<file path="src/rtl/msf_low_time_scanner_if.sv">
// Bundles the scan request, second-BRAM read port and result signals of the low-time scanner.
// The scanner uses the slave modport; whoever drives requests and models the BRAM uses master.
interface msf_low_time_scanner_if #(
    parameter int DATA_WIDTH = 32,
    parameter int ADDR_WIDTH = 10
);
    logic                  scan_start;
    logic [ADDR_WIDTH-1:0] num_entries;
    logic                  bram_en;
    logic [ADDR_WIDTH-1:0] bram_addr;
    logic [DATA_WIDTH-1:0] bram_rdata;
    logic                  scan_busy;
    logic                  scan_done;
    logic [DATA_WIDTH-1:0] min_value;
    logic [ADDR_WIDTH-1:0] min_index;
    logic [16:0]           low_time;
    logic                  low_time_valid;
    logic                  scan_overrun;

    modport master (
        output scan_start, num_entries, bram_rdata,
        input  bram_en, bram_addr, scan_busy, scan_done, min_value, min_index,
               low_time, low_time_valid, scan_overrun
    );

    modport slave (
        input  scan_start, num_entries, bram_rdata,
        output bram_en, bram_addr, scan_busy, scan_done, min_value, min_index,
               low_time, low_time_valid, scan_overrun
    );
endinterface

</file>
<file path="src/rtl/msf_low_time_scanner.sv">
// Scans the MSF second BRAM once per second for its minimum amplitude (the carrier-off gap)
// and, once the same address has won CONFIRM_SCANS scans in a row, publishes it as low_time.
module msf_low_time_scanner #(
    parameter int DATA_WIDTH     = 32,
    parameter int ADDR_WIDTH     = 10,
    parameter int READ_LATENCY   = 2,
    parameter int LOW_TIME_SHIFT = 3,
    parameter int CONFIRM_SCANS  = 3
) (
    input  logic                     clk,
    input  logic                     resetn,
    msf_low_time_scanner_if.slave    scan_if
);
    typedef enum logic [1:0] {IDLE, ISSUE, DRAIN, COMMIT} state_t;

    localparam logic [16:0]           LOW_TIME_MAX = 17'h1FFFF;
    localparam logic [3:0]            CNT_MAX      = 4'(CONFIRM_SCANS);
    localparam logic [ADDR_WIDTH-1:0] ADDR_ONE     = ADDR_WIDTH'(1);

    state_t                  state_q;
    logic [ADDR_WIDTH-1:0]   n_q;
    logic [ADDR_WIDTH-1:0]   addr_q;
    logic                    en_q;
    logic [READ_LATENCY-1:0] vld_q;
    logic [READ_LATENCY-1:0] vld_d;
    logic [ADDR_WIDTH-1:0]   tag_q [READ_LATENCY];
    logic [DATA_WIDTH-1:0]   run_min_q;
    logic [ADDR_WIDTH-1:0]   run_idx_q;
    logic [DATA_WIDTH-1:0]   min_value_q;
    logic [ADDR_WIDTH-1:0]   min_index_q;
    logic [ADDR_WIDTH-1:0]   cand_q;
    logic [ADDR_WIDTH-1:0]   cand_d;
    logic [3:0]              cnt_q;
    logic [3:0]              cnt_d;
    logic [16:0]             low_time_q;
    logic [16:0]             low_time_d;
    logic [31:0]             shifted;
    logic                    valid_q;
    logic                    busy_q;
    logic                    done_q;
    logic                    overrun_q;

    // Valid bits march alongside the read data so each returned word carries its address.
    assign vld_d[0] = en_q;
    for (genvar gi = 1; gi < READ_LATENCY; gi++) begin : g_vld
        assign vld_d[gi] = vld_q[gi-1];
    end

    always_comb begin
        cand_d = cand_q;
        cnt_d  = cnt_q;
        if (run_idx_q == cand_q) begin
            if (cnt_q < CNT_MAX) cnt_d = cnt_q + 4'd1;
        end else begin
            cand_d = run_idx_q;
            cnt_d  = 4'd1;
        end
    end

    assign shifted    = 32'(run_idx_q) << LOW_TIME_SHIFT;
    assign low_time_d = (shifted > 32'(LOW_TIME_MAX)) ? LOW_TIME_MAX : shifted[16:0];

    always_ff @(posedge clk or negedge resetn) begin
        if (!resetn) begin
            state_q     <= IDLE;
            n_q         <= '0;
            addr_q      <= '0;
            en_q        <= 1'b0;
            vld_q       <= '0;
            for (int i = 0; i < READ_LATENCY; i++) tag_q[i] <= '0;
            run_min_q   <= '1;
            run_idx_q   <= '0;
            min_value_q <= '1;
            min_index_q <= '0;
            cand_q      <= '0;
            cnt_q       <= '0;
            low_time_q  <= '0;
            valid_q     <= 1'b0;
            busy_q      <= 1'b0;
            done_q      <= 1'b0;
            overrun_q   <= 1'b0;
        end else begin
            done_q   <= 1'b0;
            vld_q    <= vld_d;
            tag_q[0] <= addr_q;
            for (int i = 1; i < READ_LATENCY; i++) tag_q[i] <= tag_q[i-1];

            if (scan_if.scan_start && busy_q) overrun_q <= 1'b1;

            // Strict less-than: on a tie the earlier (lower) address keeps the win.
            if (vld_q[READ_LATENCY-1] && (scan_if.bram_rdata < run_min_q)) begin
                run_min_q <= scan_if.bram_rdata;
                run_idx_q <= tag_q[READ_LATENCY-1];
            end

            case (state_q)
                IDLE: begin
                    if (scan_if.scan_start) begin
                        if (scan_if.num_entries != '0) begin
                            n_q       <= scan_if.num_entries;
                            run_min_q <= '1;
                            run_idx_q <= '0;
                            busy_q    <= 1'b1;
                            en_q      <= 1'b1;
                            addr_q    <= '0;
                            state_q   <= ISSUE;
                        end else begin
                            done_q <= 1'b1;
                        end
                    end
                end
                ISSUE: begin
                    if (addr_q == n_q - ADDR_ONE) begin
                        en_q    <= 1'b0;
                        state_q <= DRAIN;
                    end else begin
                        addr_q <= addr_q + ADDR_ONE;
                    end
                end
                DRAIN: begin
                    // Leave once the last in-flight word is being compared this cycle.
                    if (vld_d == '0) state_q <= COMMIT;
                end
                COMMIT: begin
                    min_value_q <= run_min_q;
                    min_index_q <= run_idx_q;
                    cand_q      <= cand_d;
                    cnt_q       <= cnt_d;
                    if (cnt_d == CNT_MAX) begin
                        low_time_q <= low_time_d;
                        valid_q    <= 1'b1;
                    end
                    done_q  <= 1'b1;
                    busy_q  <= 1'b0;
                    state_q <= IDLE;
                end
                default: state_q <= IDLE;
            endcase
        end
    end

    assign scan_if.bram_en        = en_q;
    assign scan_if.bram_addr      = addr_q;
    assign scan_if.scan_busy      = busy_q;
    assign scan_if.scan_done      = done_q;
    assign scan_if.min_value      = min_value_q;
    assign scan_if.min_index      = min_index_q;
    assign scan_if.low_time       = low_time_q;
    assign scan_if.low_time_valid = valid_q;
    assign scan_if.scan_overrun   = overrun_q;
endmodule

</file>
<file path="src/flat_wrapper.sv">
// flat-port wrapper written by rule: the top's interface ports become plain ports
module msf_low_time_scanner_flat 
#(
    parameter int DATA_WIDTH     = 32,
    parameter int ADDR_WIDTH     = 10,
    parameter int READ_LATENCY   = 2,
    parameter int LOW_TIME_SHIFT = 3,
    parameter int CONFIRM_SCANS  = 3
)
  (clk, resetn, scan_if_scan_start, scan_if_num_entries, scan_if_bram_rdata, scan_if_bram_en, scan_if_bram_addr, scan_if_scan_busy, scan_if_scan_done, scan_if_min_value, scan_if_min_index, scan_if_low_time, scan_if_low_time_valid, scan_if_scan_overrun);
  msf_low_time_scanner_if #(.DATA_WIDTH(DATA_WIDTH), .ADDR_WIDTH(ADDR_WIDTH)) scan_if_i ();
  input  logic clk;
  input  logic resetn;
  input wire logic [$bits(scan_if_i.scan_start)-1:0] scan_if_scan_start;
  input wire logic [$bits(scan_if_i.num_entries)-1:0] scan_if_num_entries;
  input wire logic [$bits(scan_if_i.bram_rdata)-1:0] scan_if_bram_rdata;
  output wire logic [$bits(scan_if_i.bram_en)-1:0] scan_if_bram_en;
  output wire logic [$bits(scan_if_i.bram_addr)-1:0] scan_if_bram_addr;
  output wire logic [$bits(scan_if_i.scan_busy)-1:0] scan_if_scan_busy;
  output wire logic [$bits(scan_if_i.scan_done)-1:0] scan_if_scan_done;
  output wire logic [$bits(scan_if_i.min_value)-1:0] scan_if_min_value;
  output wire logic [$bits(scan_if_i.min_index)-1:0] scan_if_min_index;
  output wire logic [$bits(scan_if_i.low_time)-1:0] scan_if_low_time;
  output wire logic [$bits(scan_if_i.low_time_valid)-1:0] scan_if_low_time_valid;
  output wire logic [$bits(scan_if_i.scan_overrun)-1:0] scan_if_scan_overrun;
  assign scan_if_i.scan_start = scan_if_scan_start;
  assign scan_if_i.num_entries = scan_if_num_entries;
  assign scan_if_i.bram_rdata = scan_if_bram_rdata;
  assign scan_if_bram_en = scan_if_i.bram_en;
  assign scan_if_bram_addr = scan_if_i.bram_addr;
  assign scan_if_scan_busy = scan_if_i.scan_busy;
  assign scan_if_scan_done = scan_if_i.scan_done;
  assign scan_if_min_value = scan_if_i.min_value;
  assign scan_if_min_index = scan_if_i.min_index;
  assign scan_if_low_time = scan_if_i.low_time;
  assign scan_if_low_time_valid = scan_if_i.low_time_valid;
  assign scan_if_scan_overrun = scan_if_i.scan_overrun;
  msf_low_time_scanner #(.DATA_WIDTH(DATA_WIDTH), .ADDR_WIDTH(ADDR_WIDTH), .READ_LATENCY(READ_LATENCY), .LOW_TIME_SHIFT(LOW_TIME_SHIFT), .CONFIRM_SCANS(CONFIRM_SCANS)) u_core (.clk(clk), .resetn(resetn), .scan_if(scan_if_i));
endmodule
</file>
<file path="config.mk">
export PLATFORM = asap7
export DESIGN_NAME = msf_low_time_scanner_flat
export DESIGN_NICKNAME = d
export VERILOG_FILES = /design/src/rtl/msf_low_time_scanner_if.sv /design/src/rtl/msf_low_time_scanner.sv /design/src/flat_wrapper.sv
export SDC_FILE = /design/constraint.sdc
export NUM_CORES = 1
export LEC_CHECK = 0
export BUFFER_PORTS_ARGS = -buffer_cell BUFx2_ASAP7_75t_R
export CORE_MARGIN = 1
export CORE_UTILIZATION = 58
export CORNER = TC
export DETAILED_ROUTE_END_ITERATION = 10
export GPL_ROUTABILITY_DRIVEN = 0
export PLACE_DENSITY = 0.78
export SLEW_MARGIN = 10
export SYNTH_ARGS = -nofsm -noshare
export SYNTH_HDL_FRONTEND = slang
export SYNTH_SLANG_ARGS = --single-unit
</file>
<file path="constraint.sdc">
# times in ps, capacitances in fF
create_clock -name clk -period 480 [get_ports clk]
set_input_delay 96 -clock clk [delete_from_list [all_inputs] [get_ports clk]]
set_output_delay 96 -clock clk [all_outputs]
set_load 3 [all_outputs]
</file>
==> results.ini, run 1 <==
[floorplanning]
chipHeight_um=16.10
start_util=0.5964
core_sq_um=193.3
io_pins=119
die_w_um=16.10
rows=51
die_area_sq_um=259.2

[setup_path]
crit_path_start_kind=register
crit_arrival_ps=471
criticalPathCategory=register to register
critPathLaunch=u_core.run_min_q[30]
slowest_delay_ps=78
crit_slowest_cell=DFFASRHQNx1
r2r_cells=8
worst-path-max-fanout=38
rr_startpoint=u_core.run_min_q[30]
worstPathRequired_ps=543
crit_top_cell=AND5x2
cp_cell_sequence=XOR2x1 > AND5x2 > AND5x2 > AND4x1 > AO221x2 > BUFx3 > OR2x2 > AO21x1
endpoint_kind=register

[detailed_routing]
vias=7410
ant_nets=0
drt_iter0_drc=207
drt_wl_total_mm=2.028
drt-wirelength-per-cell_um=1.793
first_pass_iters=4
drcViolationCount=0
avgViaCountPerCell=6.552

[sta]
relSlewSlack=0.2348
min_period_ps=407.8
clock_skew_ps=5.730
setup_viol=0
tns_ps=0
hold_slack_ps=33.20
slew_viol_final=0
worstMarginPinSlew_ps=244.9
fmax_ghz=2.452
hold_viol=0
rsz0062_at_grt=no
fin_ws_ps=72.19
finalCritPeriodShare=0.8496

[pwr]
power_mw=1.088
swShare=0.3439
comb_power_share=0.287
pwr-share-seq=0.401
p_sw_uw=374.0
clkPwrFrac=0.311
p_int_uw=713.4
power_density_nw_per_um2=8020
ir_drop_mv=5.596
leakage_nw=103.4

[clock_tree]
ctsHoldBuffers=0
clockBufferDepth=2
worstSkewPairLatency_ps=84
htree_num_levels=4
cts_setup_buffers=0
clock-root-buffer=BUFx4
cts_tree=done
cts_buffers=17
clock-sinks=157
clkSlewWorstSetupHoldPaths_ps=16
cts_resized=0

[synthesis]
ys_async_sr_fraction=1.000
synth_compound_area_frac=0.1681
synth_top_area_share=0.5162
synth_comb_area_leader=simple AND/OR/NAND/NOR gates
seq_area_frac_synth=0.5162
syn-instance-count=761
synth_flop_cell=DFFASRHQNx1
yosys.area_share.xor_xnor=0.05185
synth-adder-area-share=0.006829
yosys-top-cells-count=DFFASRHQNx1, INVx1, NAND2x1, OA21x2, AO21x1
synth-simple-area-share=0.1839
ys_types=43
syn_area_sq_um=115.3
synth_most_common_cell=DFFASRHQNx1
synth_area_leaders=DFFASRHQNx1, NAND2x1, OA21x2, INVx1, AO21x1
avgSynthCellArea_sq_um=0.1515
synth_seq_cells=157
ys_warn_count=1
synth_top_cell_by_area=DFFASRHQNx1

[placement]
placed_cell_area_sq_um=130.6
pre_cts_slack_ps=48.85
port_buffers=111
detailed_place_hpwl_mm=1.431

[cells_and_area]
nNetsFinal=1061
syn2layout_area_growth_pct=17.62
n_fill_cell=1051
drive_above_1_share=0.3401
num_antenna_cells=0
design_area_sq_um=135.6

[job]
max-cap-violations=0

[global_route]
overflow=0
grt_pass1_wl_mm=3.259
grt_max_degree=84
first_global_vias=6672
grt_usage=0.09665

[worst_hold_path]
hold_depth=2
hold_class=input pin to register
holdCritStartpoint=scan_if_num_entries[8]

[status]
status=finished, final reports clean

==> power groups by stage <==
stage / Combinational, mW / Clock [mW] / Sequential (mW)
2_1_floorplan: 0.308 / 0 / 0.425
3_3_place_gp: 0.307 / 0 / 0.442
3_5_place_dp: 0.311 / 0 / 0.442
4_1_cts: 0.312 / 0.342 / 0.436
5_1_grt: 0.327 / 0.355 / 0.440
6_report: 0.313 / 0.339 / 0.436
==> cells in the final DEF (no fill, tap or decap), types with 20 or more instances in the layout <==
master         n
TIEHIx1      157
AO21x1        46
OR2x2         44
NAND2x1      102
BUFx2        113
OA21x2        62
INVx1        107
DFFASRHQNx1  157
BUFx10        20
==> flip-flops by register name, indices dropped and copies added, names as in the netlist, 4 cells and up <==
name,cells
u_core.cnt_q,4
u_core.scan_if.low_time,10
u_core.n_q,10
u_core.tag_q,20
u_core.scan_if.min_value,32
u_core.scan_if.bram_addr,10
u_core.run_idx_q,10
u_core.run_min_q,32
u_core.cand_q,10
u_core.scan_if.min_index,10
==> final timing paths <==
check	to	slack (ps)
min	u_core.n_q[8]	33
max reg2reg	u_core.run_min_q[29]	72
max	u_core.run_min_q[29]	72
max in group asynchronous	u_core.scan_if.min_index[0]	265
min in group asynchronous	u_core.scan_if.scan_overrun	44
min reg2reg	u_core.tag_q[6]	43
==> per-layer routing <==
| metal | GRT usage | routed length (um) | up-vias |
|---|---|---|---|
| M1 | - | - | 2819 |
| M2 | 0.2326 | 775 | 4081 |
| M3 | 0.1786 | 951 | 431 |
| M4 | 0.03057 | 207 | 79 |
| M5 | 0.03939 | 93 | 0 |
| M6 | 0 | 0 | 0 |
| M7 | 0 | 0 | - |
==> critical path, delay by kind of cell (launching register included) <==
kind                      cells  cell delay (ps)
AOI/OAI and AO/OA             2               50
xor gates and xnor gates      1               33
buffers and inverters         1               56
DFF                           1               78
and+or+nand+nor               4              155
==> cell type report <==
cell class | instances | area [sq um] | area share
tie | 164 | 7.173 | 0.05290
tap | 102 | 2.974 | 0.02193
inverter | 107 | 4.680 | 0.03451
multi-input combinational | 452 | 47.34 | 0.3491
sequential | 157 | 59.52 | 0.4389
clock inverter | 8 | 0.6561 | 0.004838
clock buffer | 24 | 4.374 | 0.03225
timing repair buffer | 117 | 8.894 | 0.06558
==> through the flow <==
step	instances	utilization
3_3_place_gp	1099	0.6754
3_5_place_dp	1099	0.6754
6_report	1131	0.7014
2_1_floorplan	923	-
4_1_cts	1131	0.7014
5_1_grt	1131	0.7014
==> cells by family (layout without fill, tap and decap cells) <==
group | Yosys count | after routing
buffers and inverters | 150 | 256
other | 2 | 164
AOI/OAI and AO/OA | 178 | 178
and+or+nand+nor | 231 | 231
xor gates and xnor gates | 37 | 37
DFF | 157 | 157
adders and majority gates | 6 | 6
Power figures use the tool's default switching activity.
==> run 2, diff against run 1 <==
- ABC_AREA: unset -> 1
- CORE_UTILIZATION: 58 -> 59
- clock period: 480 -> 427 ps (I/O delays scaled with it)
==> run 2 against run 1 <==
Against the previous run:
- cell count up 18%
- design area up 12%
- first-iteration DRC count down 35%
- via count up 15%
- maximum frequency up 8.8%
- worst setup slack worse by 20 ps
- combinational power rose to 3.5 times the previous value
- worst hold slack worse by 15 ps
- power up 99%
- global-route usage up 0.50 points
- largest power group is now combinational logic
- wire length up 14%
==> results.ini, run 2 <==
[synthesis]
syn-instance-count=946  ; +24%
synth_top_area_share=0.4567  ; -0.05954
synth_top_cell_by_area=DFFASRHQNx1
yosys-top-cells-count=INVx1, DFFASRHQNx1, NAND2x1, NOR2x1, AO21x1
synth_seq_cells=157  ; unchanged
ys_types=39  ; -9.3%
synth_area_leaders=DFFASRHQNx1, NAND2x1, NOR2x1, INVx1, AO21x1
ys_warn_count=1  ; unchanged
avgSynthCellArea_sq_um=0.1378  ; -9.1%
seq_area_frac_synth=0.4567  ; -0.05954
synth_most_common_cell=INVx1
synth_flop_cell=DFFASRHQNx1
syn_area_sq_um=130.3  ; +13%
ys_async_sr_fraction=1.000  ; unchanged

[floorplanning]
start_util=0.6042  ; +0.007769
core_sq_um=215.7  ; +12%
chipHeight_um=16.86  ; +4.7%
die_w_um=16.86  ; +4.7%
rows=54  ; +5.9%
io_pins=119  ; unchanged
die_area_sq_um=284.3  ; +9.7%

[placement]
placed_cell_area_sq_um=147.5  ; +13%
dp_cells=1303  ; +19%
port_buffers=111  ; unchanged
detailed_place_hpwl_mm=1.756  ; +23%

[job]
max-cap-violations=0  ; unchanged

[sta]
clock_skew_ps=7.775  ; +2.045 ps
min_period_ps=374.7  ; -33.08 ps
slew_viol_final=0  ; unchanged
rsz0062_at_grt=no
setup_viol=0  ; unchanged
tns_ps=0  ; unchanged
worstMarginPinSlew_ps=200.3  ; -44.52 ps
hold_viol=0  ; unchanged
relSlewSlack=0.3740  ; +0.1391
fmax_ghz=2.669  ; +8.8%
finalCritPeriodShare=0.8776  ; +0.02798

[setup_path]
crit_arrival_ps=437  ; -34 ps
slowest_delay_ps=72  ; -6 ps
crit_family=simple AND/OR/NAND/NOR gates
rr_startpoint=u_core.n_q[0]
crit_path_start_kind=register
r2r_slack_ps=52  ; -20 ps
endpoint_kind=register
criticalPathCategory=register to register
crit_slowest_cell=DFFASRHQNx1
worstPathRequired_ps=489  ; -54 ps
timing.rr.end=u_core.scan_if.bram_addr[6]
worst-path-max-fanout=7  ; -82%
cp_cell_sequence=NAND2x2 > NOR3x2 > NAND3x2 > XOR2x1 > XOR2x1 > INVx2 > NAND2x1 > OAI21x1 > BUFx6f > NAND3x1 > NAND2x2
r2r_cells=11  ; +3
cp_num_buf_inv=2  ; +1

[cells_and_area]
num_antenna_cells=0  ; unchanged
instances_no_fill=1334  ; +18%
layout_common_cells=INVx1, DFFASRHQNx1, TIEHIx1
syn2layout_area_growth_pct=17.05
drive_above_1_share=0.2023  ; -0.1379
multi_input_area_sq_um=59.24  ; +25%
nNetsFinal=1259  ; +19%
n_fill_cell=1185  ; +13%
layout_commonest_cell=INVx1
seq_area_sq_um=59.52  ; unchanged
design_area_sq_um=152.6  ; +12%

[clock_tree]
cts_tree=done
worstSkewPairLatency_ps=85  ; about the same
ctsHoldBuffers=0  ; unchanged
clock-root-buffer=BUFx4
clockBufferDepth=2  ; unchanged
clock-sinks=157  ; unchanged
cts_setup_buffers=0  ; unchanged
cts_buffers=17  ; unchanged
htree_num_levels=4  ; unchanged
cts_resized=0  ; unchanged
clkSlewWorstSetupHoldPaths_ps=16  ; about the same

[pwr]
power_density_nw_per_um2=14180  ; +77%
power_mw=2.163  ; +99%
leakage_nw=104.7  ; +1.2%
ir_drop_mv=5.739  ; +2.6%

[global_route]
overflow=0  ; unchanged
first_global_vias=8034  ; +20%
grt_pass1_wl_mm=3.785  ; +16%
grt_usage=0.1017  ; +0.005014
grt_max_degree=89  ; +6.0%

[worst_hold_path]
hold_class=input pin to async pin

[detailed_routing]
ant_nets=0  ; unchanged
first_pass_iters=4  ; unchanged
drcViolationCount=0  ; unchanged
drt_wl_total_mm=2.317  ; +14%
drt-wirelength-per-cell_um=1.737  ; -3.1%
avgViaCountPerCell=6.372  ; -2.7%
drt_iter0_drc=135  ; -35%
vias=8500  ; +15%

[status]
status=finished, final reports clean

run 2: changes by cell type in the layout (fill, tap and decap cells not counted), sizes merged, moves of 12 or more:
cell | previous run | this run
OAI21 | 5 | 40
NAND2 | 102 | 119
OA21 | 62 | 8
BUF | 141 | 153
NAND3 | 1 | 34
NOR2 | 19 | 100
AND4 | 16 | 2
OR2 | 44 | 5
INV | 115 | 192
AND3 | 18 | 30
OA211 | 19 | 1
AO21 | 56 | 85
AOI21 | 8 | 51
run 2: logic make-up (layout without fill, tap and decap cells):
kind of cell / count (synthesis) / count (layout) / synth area share
XOR/XNOR: 36 / 36 / 0.04464
buffers and inverters: 227 / 345 / 0.08815
adder cells (fa/ha/maj): 5 / 5 / 0.005034
other: 2 / 164 / 0.0006712
AND/OR/NAND/NOR: 321 / 321 / 0.2456
flip-flops: 157 / 157 / 0.4567
AO/OA/AOI/OAI: 198 / 198 / 0.1593
run 2: report_power, final:
part	total [mW]	internal, mW	switching, mW	leakage (nW)
clock	0.384	0.217	0.167	7.20
combinational	1.10	0.451	0.647	72.8
sequential	0.681	0.555	0.126	24.7
run 2: final cells by class:
| type | instances | area share |
|---|---|---|
| tie cells | 164 | 0.04702 |
| multi-input cells | 560 | 0.3883 |
| flip-flops and latches | 157 | 0.3901 |
| well taps | 108 | 0.02064 |
| inverters | 184 | 0.05314 |
| clock buffers | 23 | 0.02867 |
| clock inverters | 8 | 0.004396 |
| repair buffers | 130 | 0.06767 |
run 2: routing by layer:
layer	GRT usage	routed length (um)	vias to the layer above
M7	0	0	-
M3	0.2120	1195	460
M5	0.02539	81	0
M6	0	0	0
M2	0.2319	840	4660
M1	-	-	3291
M4	0.02770	199	89
run 2: worst register-to-register path: stages, from the launching register on:
cell and delay [ps]:
DFFASRHQNx1 72, NAND2x2 37, NOR3x2 31, NAND3x2 32, XOR2x1 20, XOR2x1 32, INVx2 16, NAND2x1 15
OAI21x1 35, BUFx6f 35, NAND3x1 17, NAND2x2 13
run 2: worst max path at each step:
stage | startpoint | to | slack, ps | cells after the start
2_1_floorplan | u_core.n_q[1] | u_core.scan_if.bram_addr[2] | 62 | 9
3_3_place_gp | scan_if_bram_rdata[19] | u_core.run_min_q[4] | 38 | 13
3_5_place_dp | scan_if_bram_rdata[19] | u_core.run_min_q[8] | 34 | 13
4_1_cts | u_core.n_q[2] | u_core.scan_if.bram_addr[6] | 54 | 11
5_1_grt | u_core.n_q[2] | u_core.scan_if.bram_addr[6] | 38 | 11
6_report | u_core.n_q[0] | u_core.scan_if.bram_addr[6] | 52 | 11
run 2: through the flow:
step / util / setup WS (ps) / hold WS (ps)
after floorplan: - / 61.81 / 46.63
after global placement: 0.6838 / 38.29 / 46.83
after detailed placement: 0.6838 / 34.39 / 46.91
after CTS: 0.7072 / 54.07 / 21.93
after global routing: 0.7072 / 38.38 / 17.49
final: 0.7072 / 52.27 / 18.49
==> run 3, diff against run 2 <==
- REMOVE_ABC_BUFFERS: unset -> 1
==> run 3 against run 2 <==
Against the previous run:
- wire length decreased by 5.3%
- critical path type unchanged
- clock power increased by 1%
- combinational power about the same
- core utilization increased by 0.19 points
- highest routed layer unchanged
- global-route usage decreased by 0.27 points
==> results.ini, run 3 (same netlist as run 2, synthesis figures left out) <==
[clock_tree]
clockBufferDepth=2  ; unchanged
clkSlewWorstSetupHoldPaths_ps=18  ; +2 ps
cts_setup_buffers=0  ; unchanged
ctsHoldBuffers=0  ; unchanged
clock-sinks=157  ; unchanged
clock-root-buffer=BUFx4
cts_tree=done
worstSkewPairLatency_ps=86  ; about the same
cts_buffers=17  ; unchanged
htree_num_levels=4  ; unchanged
cts_resized=0  ; unchanged

[floorplanning]
rows=54  ; unchanged
core_sq_um=215.7  ; unchanged
die_w_um=16.86  ; unchanged
die_area_sq_um=284.3  ; unchanged
io_pins=119  ; unchanged
start_util=0.6042  ; unchanged
chipHeight_um=16.86  ; unchanged

[detailed_routing]
ant_nets=0  ; unchanged
first_pass_iters=4  ; unchanged
drt_wl_total_mm=2.195  ; -5.3%
vias=8368  ; -1.6%
drcViolationCount=0  ; unchanged
avgViaCountPerCell=6.273  ; -1.6%
drt_iter0_drc=195  ; +44%
drt-wirelength-per-cell_um=1.645  ; -5.3%

[cells_and_area]
n_fill_cell=1196  ; +0.93%
drive_above_1_share=0.2023  ; unchanged
layout_common_cells=INVx1, DFFASRHQNx1, TIEHIx1
num_antenna_cells=0  ; unchanged
design_area_sq_um=153.0  ; +0.27%
syn2layout_area_growth_pct=17.36
multi_input_area_sq_um=59.24  ; unchanged
seq_area_sq_um=59.52  ; unchanged
layout_commonest_cell=INVx1
nNetsFinal=1258  ; -0.079%
instances_no_fill=1334  ; unchanged

[job]
max-cap-violations=0  ; unchanged

[sta]
worstMarginPinSlew_ps=166.5  ; -33.80 ps
relSlewSlack=0.4796  ; +0.1056
fmax_ghz=2.625  ; -1.6%
min_period_ps=381.0  ; +6.270 ps
rsz0062_at_grt=no
slew_viol_final=0  ; unchanged
tns_ps=0  ; unchanged
setup_viol=0  ; unchanged
fin_ws_ps=46.00  ; -6.270 ps
hold_viol=0  ; unchanged
finalCritPeriodShare=0.8923  ; +0.01468
clock_skew_ps=6.103  ; -1.673 ps

[pwr]
leakage_nw=104.2  ; -0.42%
power_density_nw_per_um2=14020  ; -1.2%
ir_drop_mv=5.500  ; -4.2%

[setup_path]
endpoint_kind=register
r2r_cells=9  ; -2
cp_cell_sequence=NAND2x2 > NOR3x2 > NAND3x2 > NOR2x1 > XOR2x2 > AOI21x1 > AOI21x1 > OAI21x1 > NAND2x2
crit_path_start_kind=register
crit_slowest_cell=DFFASRHQNx1
criticalPathCategory=register to register
slowest_delay_ps=71  ; about the same
timing.rr.end=u_core.scan_if.bram_addr[5]
r2r_slack_ps=46  ; -6 ps
rr_startpoint=u_core.n_q[0]
worstPathRequired_ps=491  ; about the same
crit_arrival_ps=445  ; +7 ps
worst-path-max-fanout=10  ; +3

[placement]
detailed_place_hpwl_mm=1.635  ; -6.9%
port_buffers=111  ; unchanged
placed_cell_area_sq_um=147.2  ; -0.18%
pre_cts_slack_ps=26.85  ; -7.540 ps
dp_cells=1302  ; -0.077%

[global_route]
overflow=0  ; unchanged
grt_max_degree=89  ; unchanged
grt_usage=0.09892  ; -0.002742
first_global_vias=7941  ; -1.2%
grt_pass1_wl_mm=3.688  ; -2.6%

[worst_hold_path]
hold_class=input pin to async pin

[status]
status=finished, final reports clean

==> run 3: cell count changes in the layout (fill, tap and decap cells not counted) <==
cell | before | now
BUFx10 | 19 | 20
BUFx8 | 3 | 0
BUFx6f | 7 | 2
CKINVDCx5p33 | 0 | 2
INVx6 | 0 | 2
CKINVDCx6p67 | 0 | 1
INVx4 | 0 | 5
BUFx3 | 11 | 14
INVx5 | 3 | 2
INVx3 | 5 | 0
==> run 3: critical path, delay by kind of cell, from the launching register on <==
kind / cells / cell delay [ps]
simple gates: 5 / 144
compound gates: 3 / 97
flops: 1 / 71
xor+xnor: 1 / 41
==> run 3: final cells by class <==
type	count	share of cell area
flip-flops and latches	157	0.3891
repair buffers	129	0.06577
clock buffers	20	0.02516
tie cells	164	0.04690
multi-input cells	560	0.3873
clock inverters	12	0.01220
inverters	184	0.05300
well taps	108	0.02059
==> run 3: worst max path at each step <==
| stage | cells past startpoint | start | to |
|---|---|---|---|
| floorplan | 6 | u_core.state_q[1] | u_core.scan_if.low_time[10] |
| global placement | 13 | scan_if_bram_rdata[31] | u_core.run_min_q[15] |
| detailed placement | 13 | scan_if_bram_rdata[31] | u_core.run_min_q[12] |
| global route | 9 | u_core.n_q[0] | u_core.scan_if.bram_addr[5] |
| finish | 9 | u_core.n_q[0] | u_core.scan_if.bram_addr[5] |
| CTS | 9 | u_core.n_q[0] | u_core.scan_if.bram_addr[5] |
==> run 3: power by group <==
group          internal [mW]  switching [mW]  leakage, nW
clock network          0.202           0.186         7.25
registers              0.555           0.125         24.7
logic                  0.445           0.630         72.3
==> run 3: routing by layer <==
metal | share of wire | track usage | routed length [um]
M2 | 0.36 | 0.2248 | 789
M3 | 0.50 | 0.2006 | 1106
M4 | 0.098 | 0.03061 | 216
M5 | 0.037 | 0.02941 | 82
M6 | 0 | 0 | 0
M7 | 0 | 0 | 0
==> run 3: stage by stage <==
step / util / total power, mW / hold slack (ps)
after global routing: 0.7090 / 2.231 / 5.802
after detailed placement: 0.6825 / 1.770 / 47.54
after global placement: 0.6825 / 1.754 / 46.63
after floorplan: - / 1.584 / 46.63
final: 0.7090 / 2.144 / 8.698
after CTS: 0.7090 / 2.156 / 8.164
